$ cat config.mk
export PLATFORM = ihp-sg13g2
export DESIGN_NAME = fifo_interface_buffer
export DESIGN_NICKNAME = d
export VERILOG_FILES = /design/src/rtl/fifo_interface_buffer.sv
export SDC_FILE = /design/constraint.sdc
export NUM_CORES = 1
export LEC_CHECK = 0
export ABC_AREA = 1
export BUFFER_PORTS_ARGS = -buffer_cell sg13g2_buf_4
export CAP_MARGIN = 20
export CORE_AREA = 25 25 252 255
export CTS_BUF_LIST = sg13g2_buf_8
export CTS_CLUSTER_SIZE = 5
export DETAILED_ROUTE_END_ITERATION = 7
export DIE_AREA = 0 0 277 280
export SKIP_LAST_GASP = 1
export SYNTH_ARGS = -nofsm -noshare
export SYNTH_HDL_FRONTEND = slang
export SYNTH_SLANG_ARGS = --single-unit
$ cat constraint.sdc
create_clock -name clk -period 3.3 [get_ports clk]
set_clock_uncertainty 0.2 [all_clocks]
set_input_delay 0.165 -clock clk [delete_from_list [all_inputs] [get_ports clk]]
set_output_delay 0.165 -clock clk [all_outputs]
set_load 0.01 [all_outputs]
$ cat src/rtl/fifo_interface_buffer.sv
// ----------------------------------------------------------------------------
// fifo_interface_buffer
//
// Single-clock synchronous FIFO used as elastic storage between two
// FIFOInterface-style streams (host_in, host_out, mem_read, mem_write paths).
// A word moves on a rising clk edge on any port where enable && ready.
//
// Ports
//   clk         single clock
//   reset       asynchronous, active-high reset
//   in_data     write-side data
//   in_enable   write-side valid
//   in_ready    write-side ready (FIFO not full)
//   out_data    head of queue, first-word fall-through
//   out_enable  read-side valid (FIFO not empty)
//   out_ready   read-side consumer ready
//   count       words currently stored, 0..depth
// ----------------------------------------------------------------------------
module fifo_interface_buffer #(
   parameter int num_bits  = 16,
   parameter int log_depth = 4
) (
   input  logic                 clk,
   input  logic                 reset,
   input  logic [num_bits-1:0]  in_data,
   input  logic                 in_enable,
   output logic                 in_ready,
   output logic [num_bits-1:0]  out_data,
   output logic                 out_enable,
   input  logic                 out_ready,
   output logic [log_depth:0]   count
);

   localparam int depth = 2 ** log_depth;
   localparam logic [log_depth:0] count_full = (log_depth + 1)'(depth);

   logic [num_bits-1:0]  mem [depth];
   logic [log_depth-1:0] wptr;
   logic [log_depth-1:0] rptr;
   logic                 push;
   logic                 pop;

   // Flags come straight from count, so clearing count on reset drops
   // out_enable asynchronously and leaves in_ready high.  in_ready stays low
   // for the whole cycle at full even if a pop happens, which keeps the
   // write side free of any combinational path from out_ready.
   assign in_ready   = (count != count_full);
   assign out_enable = (count != '0);

   assign push = in_enable && in_ready;
   assign pop  = out_enable && out_ready;

   // Head of queue is presented combinationally; forced to zero while empty
   // so unreset storage is never visible (also gives out_data = 0 in reset).
   assign out_data = out_enable ? mem[rptr] : '0;

   // Storage is deliberately not reset; only accepted words are written, so
   // in_data is ignored whenever in_enable is low.
   always_ff @(posedge clk) begin
      if (push) begin
         mem[wptr] <= in_data;
      end
   end

   always_ff @(posedge clk or posedge reset) begin
      if (reset) begin
         wptr  <= '0;
         rptr  <= '0;
         count <= '0;
      end else begin
         if (push) begin
            wptr <= wptr + 1'b1;
         end
         if (pop) begin
            rptr <= rptr + 1'b1;
         end
         case ({push, pop})
            2'b10:   count <= count + 1'b1;
            2'b01:   count <= count - 1'b1;
            default: count <= count;
         endcase
      end
   end

endmodule

==> results_dict.tcl, run 1 <==
set metrics [dict create \
    rows 60 \
    tapCellCount 0 \
    crit_start "rptr[1]" \
    grt_max_degree 9 \
    gr-total-overflow 0 \
    start_util_pct 44.6 \
    die_h_um 280 \
    cp-end-kind "output port" \
    post-place-ws_ns 1.25 \
    drv_cap 0 \
    critPathMostFrequentCell "buf_1" \
    drt_iter0_drc 492 \
    yosys_warnings 1 \
    place_congestion 0.467 \
    cts_buffers 63 \
    p_leak_uw 1.63 \
    clock_sinks 269 \
    pwr_density_cell_mw_per_mm2 472 \
    critPathKind "flip-flop to output port" \
    slew_headroom_pct 85.7 \
    wl_metal2_um 25400 \
    status "complete, no violations" \
    clkTransAtPathRegs_ns 0.03 \
    synth_cells 1425 \
    core_area_sq_mm 0.0514 \
    crit_path_cell_trace "inv_1 > nor2_1 > buf_1 > buf_1 > buf_1 > a21oi_1 > nand3_1 > nand3_1 > a21oi_1 > buf_4" \
    grt_pass1_vias 10800 \
    routed-wl-metal3_um 20600 \
    antenna_found_initial 0 \
    ys_seq_area_share_pct 57.4 \
    synth_area_sq_mm 0.0229 \
    fin_util_pct 53.5 \
    worstPathMaxFanout 8 \
    reg2regPathDepth 10 \
    tightest_slew_ns 0.360 \
    cts-root-buf "buf_8" \
    fin_crit_sh_pct 71.7 \
    crit_slowest_cell "buf_1" \
    numPortBuffers 42 \
    area_growth_pct 19.8 \
    cp_data_arrival_time_ns 2.00 \
    rsz0062_at_grt "no" \
    fin_ws_ns 0.933 \
    final_max_slew_viol_count 0 \
    p_total_uw 13000 \
    drt-total-wl_um 47500 \
    drv_fanout 0 \
    placed_area_sq_mm 0.0257 \
    reg2reg_to "mem[14][10]" \
    cp-start-kind "flip-flop" \
    worstReg2RegStart "count[0]" \
    peakVddDrop_uv 14500 \
    wl_per_cell_um 25.7 \
    grt_pass1_wl_um 73400 \
    setup_viol 0 \
    syn_avg_cell_area_sq_um 16.1 \
    cp_slowest_stage_delay_ns 0.25 \
    hold_viol 0 \
    nFillCells 2941 \
    final_common_cell "nand2_1" \
    critPathRequiredTime_ns 2.93 \
    die_x_um 277 \
    yosysUniqueCellTypes 24 \
    holdCritPathClass "input port to flip-flop" \
    dp_hpwl_um 35800 \
    drc 0 \
    tns_ns 0 \
    htreeDepth 3 \
    fmax_mhz 422 \
    antenna_cells 0 \
    postLayoutCellArea_sq_mm 0.0275 \
    cts_tree "built" \
    track_usage_pct 8.06 \
    reg2reg_slack_ns 1.28 \
    die_area_sq_mm 0.0776 \
    firstDrtPassIters 4 \
    cts_buffer_depth 3 \
    clk_latency_ns 0.30 \
    dr_wl_metal4_um 1500 \
    period_needed_ns 2.37 \
    boundaryPins 43 \
    num_vias 10700 \
    final_cell_mix "nand2_1, dfrbpq_1, o21ai_1" \
    drive_gt1_share_pct 7.03 \
    cts_setup_buffers 0 \
    endpoint "out_data[15]" \
    antenna_left 0 \
    viasPerCell 5.80 \
    ys_ff_latch 269 \
    fin_nets 1869 \
]
==> state kept, by name (all words and copies together), names as in the netlist <==
register,flops
count,5
mem,256
rptr,4
wptr,4
==> per-stage QoR <==
step / cells / hold slack [ns]
finish: 1850 / 0.0665
floorplan: 1680 / 0.0657
detailed placement: 1767 / 0.0786
CTS: 1850 / 0.0440
global placement: 1767 / 0.0745
global route: 1850 / 0.0536
==> metal layers <==
metal,GRT usage (%),vias to the layer above,part of all wire (%)
Metal5,0,-,0
Metal4,0.0168,0,3.2
Metal3,12.9,228,43
Metal2,20.1,4943,54
Metal1,-,5565,-
==> Yosys cell counts <==
| cell type | instances | area (sq um) |
|---|---|---|
| buf_4 | 1 | 14.5 |
| inv_2 | 1 | 7.26 |
| tiehi | 1 | 7.26 |
| inv_1 | 35 | 191 |
| o21ai_1 | 262 | 2380 |
| buf_2 | 13 | 118 |
| nand2_2 | 12 | 131 |
| nand3b_1 | 1 | 12.7 |
| nor2_1 | 4 | 29.0 |
| a21oi_1 | 60 | 544 |
| a22oi_1 | 23 | 250 |
| nor2_2 | 4 | 43.5 |
| buf_1 | 100 | 726 |
| nand3_1 | 166 | 1510 |
| nor2b_1 | 3 | 27.2 |
| dfrbpq_1 | 269 | 13200 |
| xnor2_1 | 7 | 102 |
| buf_8 | 2 | 47.2 |
| nor3_2 | 3 | 49.0 |
| nor2b_2 | 2 | 25.4 |
| a21oi_2 | 1 | 14.5 |
| nor3_1 | 2 | 18.1 |
| nand2_1 | 324 | 2350 |
| nand2b_1 | 129 | 1170 |
==> area by class of cell <==
class / instances / area [sq um] / area share [%]
Clock inverter: 1 / 5.44 / 0.0198
Inverter: 36 / 198 / 0.720
Timing Repair Buffer: 220 / 2060 / 7.48
Tie cell: 256 / 1860 / 6.76
Multi-Input combinational cell: 1003 / 8650 / 31.5
Clock buffer: 65 / 1530 / 5.58
Sequential cell: 269 / 13200 / 48.0
==> timing repair <==
item | 4_1_cts | 5_1_grt
hold endpoints to repair | 44 | 0
gates resized for setup | 0 | 0
hold buffers | 17 | 0
setup endpoints to repair | 0 | 0
==> worst max-delay path, delay by kind of cell (launching register included) <==
kind | cells | cell delay (ns)
AOI/OAI and AO/OA | 2 | 0.25
DFF | 1 | 0.18
buffers and inverters | 5 | 0.85
and+or+nand+nor | 3 | 0.41
==> kinds of logic after synthesis <==
| logic type | after synthesis | synth area share, % |
|---|---|---|
| flip-flops | 269 | 57.4 |
| XOR/XNOR | 7 | 0.443 |
| other | 1 | 0.0316 |
| buffers and inverters | 152 | 4.81 |
| AO/OA/AOI/OAI | 346 | 13.9 |
| AND/OR/NAND/NOR | 650 | 23.4 |
==> report_power, final <==
part | internal, uW | total [uW] | switching, uW
logic | 1500 | 3630 | 2130
registers | 6470 | 6980 | 509
clock network | 1440 | 2360 | 919
==> worst min-delay path by stage <==
stage	startpoint	endpoint	slack [ns]	cells after the start
4_1_cts	in_data[2]	mem[0][2]	0.04	3
3_5_place_dp	mem[5][0]	mem[5][0]	0.08	2
3_3_place_gp	mem[4][14]	mem[4][14]	0.07	2
2_1_floorplan	mem[0][0]	mem[0][0]	0.07	2
6_report	in_data[2]	mem[0][2]	0.07	3
5_1_grt	in_data[2]	mem[0][2]	0.05	3
Note: power is estimated with default switching activity, not from simulation.
==> inputs of run 2 (changes only) <==
==> constraint.sdc (replaced) <==
create_clock -name clk -period 2.2 [get_ports clk]
set_clock_uncertainty 0.2 [all_clocks]
set_input_delay 0.11 -clock clk [delete_from_list [all_inputs] [get_ports clk]]
set_output_delay 0.11 -clock clk [all_outputs]
set_load 0.01 [all_outputs]
==> results_dict.tcl, run 2 (same netlist as run 1, synthesis figures left out) <==
set metrics [dict create \
    period_needed_ns 2.00 \
    cts_buffers 63 \
    grt_pass1_wl_um 74200 \
    num_vias 10800 \
    dr_wl_metal4_um 1480 \
    wl_per_cell_um 25.9 \
    cts_setup_buffers 0 \
    area_growth_pct 21.0 \
    largest_reg_flops 256 \
    antenna_cells 0 \
    final_max_slew_viol_count 0 \
    clk_latency_ns 0.29 \
    tapCellCount 0 \
    drv_fanout 0 \
    start_util_pct 44.6 \
    dp_hpwl_um 36200 \
    pwr_density_cell_mw_per_mm2 708 \
    fin_nets 1883 \
    die_x_um 277 \
    drc 0 \
    grt_pass1_vias 10800 \
    p_leak_uw 1.62 \
    die_h_um 280 \
    drt_iter0_drc 466 \
    cts-root-buf "buf_8" \
    regMostFlops "mem" \
    peakVddDrop_uv 13100 \
    cp-start-kind "flip-flop" \
    status "complete, no violations" \
    die_area_sq_mm 0.0776 \
    routed-wl-metal3_um 21400 \
    reg.largest.list "mem x256, count x5" \
    setup_viol 0 \
    tightest_slew_ns 0.394 \
    hold_viol 0 \
    core_area_sq_mm 0.0514 \
    clkTransAtPathRegs_ns 0.03 \
    numPortBuffers 42 \
    firstDrtPassIters 5 \
    drive_gt1_share_pct 8.69 \
    holdCritPathClass "flip-flop to flip-flop" \
    clock_sinks 269 \
    rsz0062_at_grt "yes" \
    place_congestion 0.471 \
    rows 60 \
    nFillCells 2859 \
    antenna_found_initial 0 \
    cts_buffer_depth 3 \
    fin_ws_ns 0.203 \
    fmax_mhz 501 \
    wl_metal2_um 25400 \
    antenna_left 0 \
    post-place-ws_ns 0.311 \
    drv_cap 0 \
    worstPathMaxFanout 8 \
    final_common_cell "nand2_1" \
    cts_tree "built" \
    placed_area_sq_mm 0.0259 \
    cp_data_arrival_time_ns 1.69 \
    critPathKind "flip-flop to output port" \
    track_usage_pct 8.15 \
    drt-total-wl_um 48300 \
    boundaryPins 43 \
    cp-end-kind "output port" \
    grt_max_degree 9 \
    gr-total-overflow 0 \
    fin_crit_sh_pct 90.8 \
    critPathRequiredTime_ns 1.89 \
    postLayoutCellArea_sq_mm 0.0278 \
    viasPerCell 5.78 \
    htreeDepth 3 \
    slew_headroom_pct 84.3 \
    p_total_uw 19600 \
    final_cell_mix "nand2_1, dfrbpq_1, o21ai_1" \
]
[run 2: critical path, cell delays in order, from the launching register on]
cell	delay, ns
dfrbpq_1	0.18
inv_1	0.10
buf_1	0.18
buf_2	0.18
buf_1	0.20
nand3_1	0.13
nand3_1	0.06
nand3_1	0.10
a21oi_1	0.14
buf_4	0.14
[run 2: per-layer routing]
metal	vias to the layer above	track usage (%)	share of wire [%]
Metal1	5610	-	-
Metal2	4914	20.2	53
Metal3	242	13.2	44
Metal4	2	0.0168	3.1
Metal5	-	0	0.052
[run 2: path summary, 6_finish.rpt]
kind	from	to	slack [ns]	cells after the start
setup / recovery	rptr[1]	out_data[9]	0.20	9
hold / removal	mem[5][10]	mem[5][10]	0.08	2
setup reg to reg	count[0]	mem[15][8]	0.29	8
hold reg to reg	mem[5][10]	mem[5][10]	0.08	2
max in group asynchronous	reset	rptr[1]	1.12	4
min in group asynchronous	reset	count[0]	0.33	3
[run 2: timing repair]
action | CTS | global route
endpoints found under the hold margin | 60 | 0
resized for setup | 0 | 5
endpoints found under the setup margin | 0 | 12
hold buffers | 20 | 0
[run 2: stage by stage]
stage	hold slack (ns)	instances	setup TNS, ns	util, %
3_5_place_dp	0.0788	1778	0	50.4
6_report	0.0846	1864	0	54.0
4_1_cts	0.0875	1864	0	54.0
5_1_grt	0.0961	1864	-0.00339	54.0
3_3_place_gp	0.0751	1778	0	50.4
2_1_floorplan	0.0657	1680	0	-
[run 2: layout make-up]
class / instances / area [sq um] / area share [%]
flip-flops and latches: 269 / 13200 / 47.5
clock inverters: 1 / 5.44 / 0.0196
repair buffers: 234 / 2340 / 8.41
tie cells: 256 / 1860 / 6.69
multi-input cells: 1003 / 8650 / 31.2
inverters: 36 / 200 / 0.719
clock buffers: 65 / 1530 / 5.52
[run 2: power breakdown]
group          switching [uW]  total (uW)  internal (uW)
clock network            1370        3540           2160
registers                 818       10500           9710
logic                    3180        5580           2400
total                    5370       19600          14300
==> inputs of run 3 (changes only) <==
--- a/config.mk
+++ b/config.mk
@@ -6,7 +6,7 @@
 export NUM_CORES = 1
 export LEC_CHECK = 0
 export ABC_AREA = 1
-export BUFFER_PORTS_ARGS = -buffer_cell sg13g2_buf_4
+export BUFFER_PORTS_ARGS = -buffer_cell sg13g2_buf_2
 export CAP_MARGIN = 20
 export CORE_AREA = 25 25 252 255
 export CTS_BUF_LIST = sg13g2_buf_8
==> results_dict.tcl, run 3 (same netlist as run 1, synthesis figures left out) <==
set metrics [dict create \
    status "complete, no violations" \
    cts_buffer_depth 3 \
    grt_pass1_wl_um 74400 \
    drc 0 \
    cp-start-kind "flip-flop" \
    final_common_cell "nand2_1" \
    die_area_sq_mm 0.0776 \
    rows 60 \
    regMostFlops "mem" \
    routed-wl-metal3_um 22500 \
    htreeDepth 3 \
    tightest_slew_ns 0.434 \
    worstReg2RegStart "count[0]" \
    cts_buffers 63 \
    drt-total-wl_um 49000 \
    boundaryPins 43 \
    start_util_pct 44.6 \
    clkTransAtPathRegs_ns 0.03 \
    placed_area_sq_mm 0.0257 \
    num_vias 10800 \
    holdCritPathClass "flip-flop to flip-flop" \
    tns_ns 0 \
    clk_latency_ns 0.30 \
    critPathKind "flip-flop to output port" \
    dr_wl_metal4_um 1250 \
    p_leak_uw 1.63 \
    crit_slowest_cell "dfrbpq_1" \
    hold_path_end "mem[9][9]" \
    die_x_um 277 \
    worstPathMaxFanout 7 \
    die_h_um 280 \
    antenna_found_initial 0 \
    reg2reg_slack_ns 0.39 \
    fin_util_pct 53.6 \
    rsz0062_at_grt "no" \
    antenna_cells 0 \
    cp-end-kind "output port" \
    track_usage_pct 8.24 \
    fin_ws_ns 0.168 \
    postLayoutCellArea_sq_mm 0.0275 \
    clock_sinks 269 \
    place_congestion 0.467 \
    drt_iter0_drc 507 \
    firstDrtPassIters 4 \
    fin_crit_sh_pct 92.4 \
    tapCellCount 0 \
    setup_viol 0 \
    reg2regPathDepth 9 \
    critPathMostFrequentCell "buf_1" \
    antenna_left 0 \
    gr-total-overflow 0 \
    drv_fanout 0 \
    cp_data_arrival_time_ns 1.72 \
    pwr_density_cell_mw_per_mm2 707 \
    cts_tree "built" \
    reg2reg_to "mem[15][8]" \
    period_needed_ns 2.03 \
    wl_per_cell_um 26.2 \
    grt_pass1_vias 10800 \
    numPortBuffers 42 \
    path_buf_inv 5 \
    drive_gt1_share_pct 8.22 \
    hold_viol 0 \
    reg.largest.list "mem x256, count x5" \
    post-place-ws_ns 0.390 \
    hp-start "mem[9][9]" \
    final_cell_mix "nand2_1, dfrbpq_1, o21ai_1" \
    drv_cap 0 \
    cp_slowest_stage_delay_ns 0.22 \
    peakVddDrop_uv 11700 \
    critPathRequiredTime_ns 1.89 \
    grt_max_degree 9 \
    area_growth_pct 20.0 \
    viasPerCell 5.75 \
    largest_reg_flops 256 \
    crit_path_cell_trace "buf_1 > buf_1 > buf_1 > buf_1 > nand2b_1 > nand3_1 > nand3_1 > nand3_1 > a21oi_1 > buf_2" \
    final_max_slew_viol_count 0 \
    p_total_uw 19500 \
    wl_metal2_um 25300 \
    fmax_mhz 492 \
    core_area_sq_mm 0.0514 \
    slew_headroom_pct 82.7 \
    cts-root-buf "buf_8" \
    holdPathStages 2 \
    fin_nets 1893 \
    cp_top_family "buffers and inverters" \
    dp_hpwl_um 37000 \
]
[run 3: cell count changes in the layout (fill, tap and decap cells not counted)]
cell / change
buf_1: +16
inv_1: +1
buf_2: +42
inv_2: -1
buf_8: -4
nor2_2: -1
buf_4: -44
nor2_1: +1
[run 3: final cells by class]
cell class | count | area, sq um
inverters | 36 | 198
clock buffers | 65 | 1530
tie cells | 256 | 1860
clock inverters | 1 | 5.44
multi-input cells | 1003 | 8650
repair buffers | 244 | 2100
flip-flops and latches | 269 | 13200
fillers | 2883 | 23900
[run 3: layer usage]
metal	track usage, %	share of wire [%]	vias up
Metal5	0	0	-
Metal4	0	2.5	0
Metal3	13.8	46	196
Metal2	19.8	52	4942
Metal1	-	-	5630
[run 3: report_power, final]
part	switching, uW	internal (uW)
clock	1380	2160
sequential	813	9710
combinational	3210	2170
total	5400	14000
[run 3: how the worst max path moves through the flow]
stage               startpoint  cells after the start  slack (ns)           end
floorplan             count[0]                     10        0.76      count[4]
global placement      count[0]                      8        0.42    mem[12][7]
detailed placement    count[0]                      7        0.39     mem[3][6]
CTS                    rptr[1]                     10        0.11   out_data[6]
global route           rptr[1]                      9        0.01   out_data[0]
finish                 rptr[0]                     10        0.17  out_data[11]
[run 3: what timing repair did]
| action | in CTS | in global routing |
|---|---|---|
| hold endpoints to repair | 57 | 0 |
| gates resized for setup | 0 | 3 |
| endpoints found under the setup margin | 0 | 8 |
| hold buffers | 20 | 0 |
| setup buffers | 0 | 0 |
[run 3: worst min-delay path, delay by kind of cell, from the launching register on]
family          cells  cell delay, ns
simple gates        1            0.04
flops               1            0.17
compound gates      1            0.04
[run 3: per-stage QoR]
| stage | hold slack, ns | std cells |
|---|---|---|
| after CTS | 0.0882 | 1874 |
| after floorplan | 0.0657 | 1680 |
| after detailed placement | 0.0795 | 1788 |
| after global routing | 0.0985 | 1874 |
| after global placement | 0.0744 | 1788 |
| final | 0.0858 | 1874 |
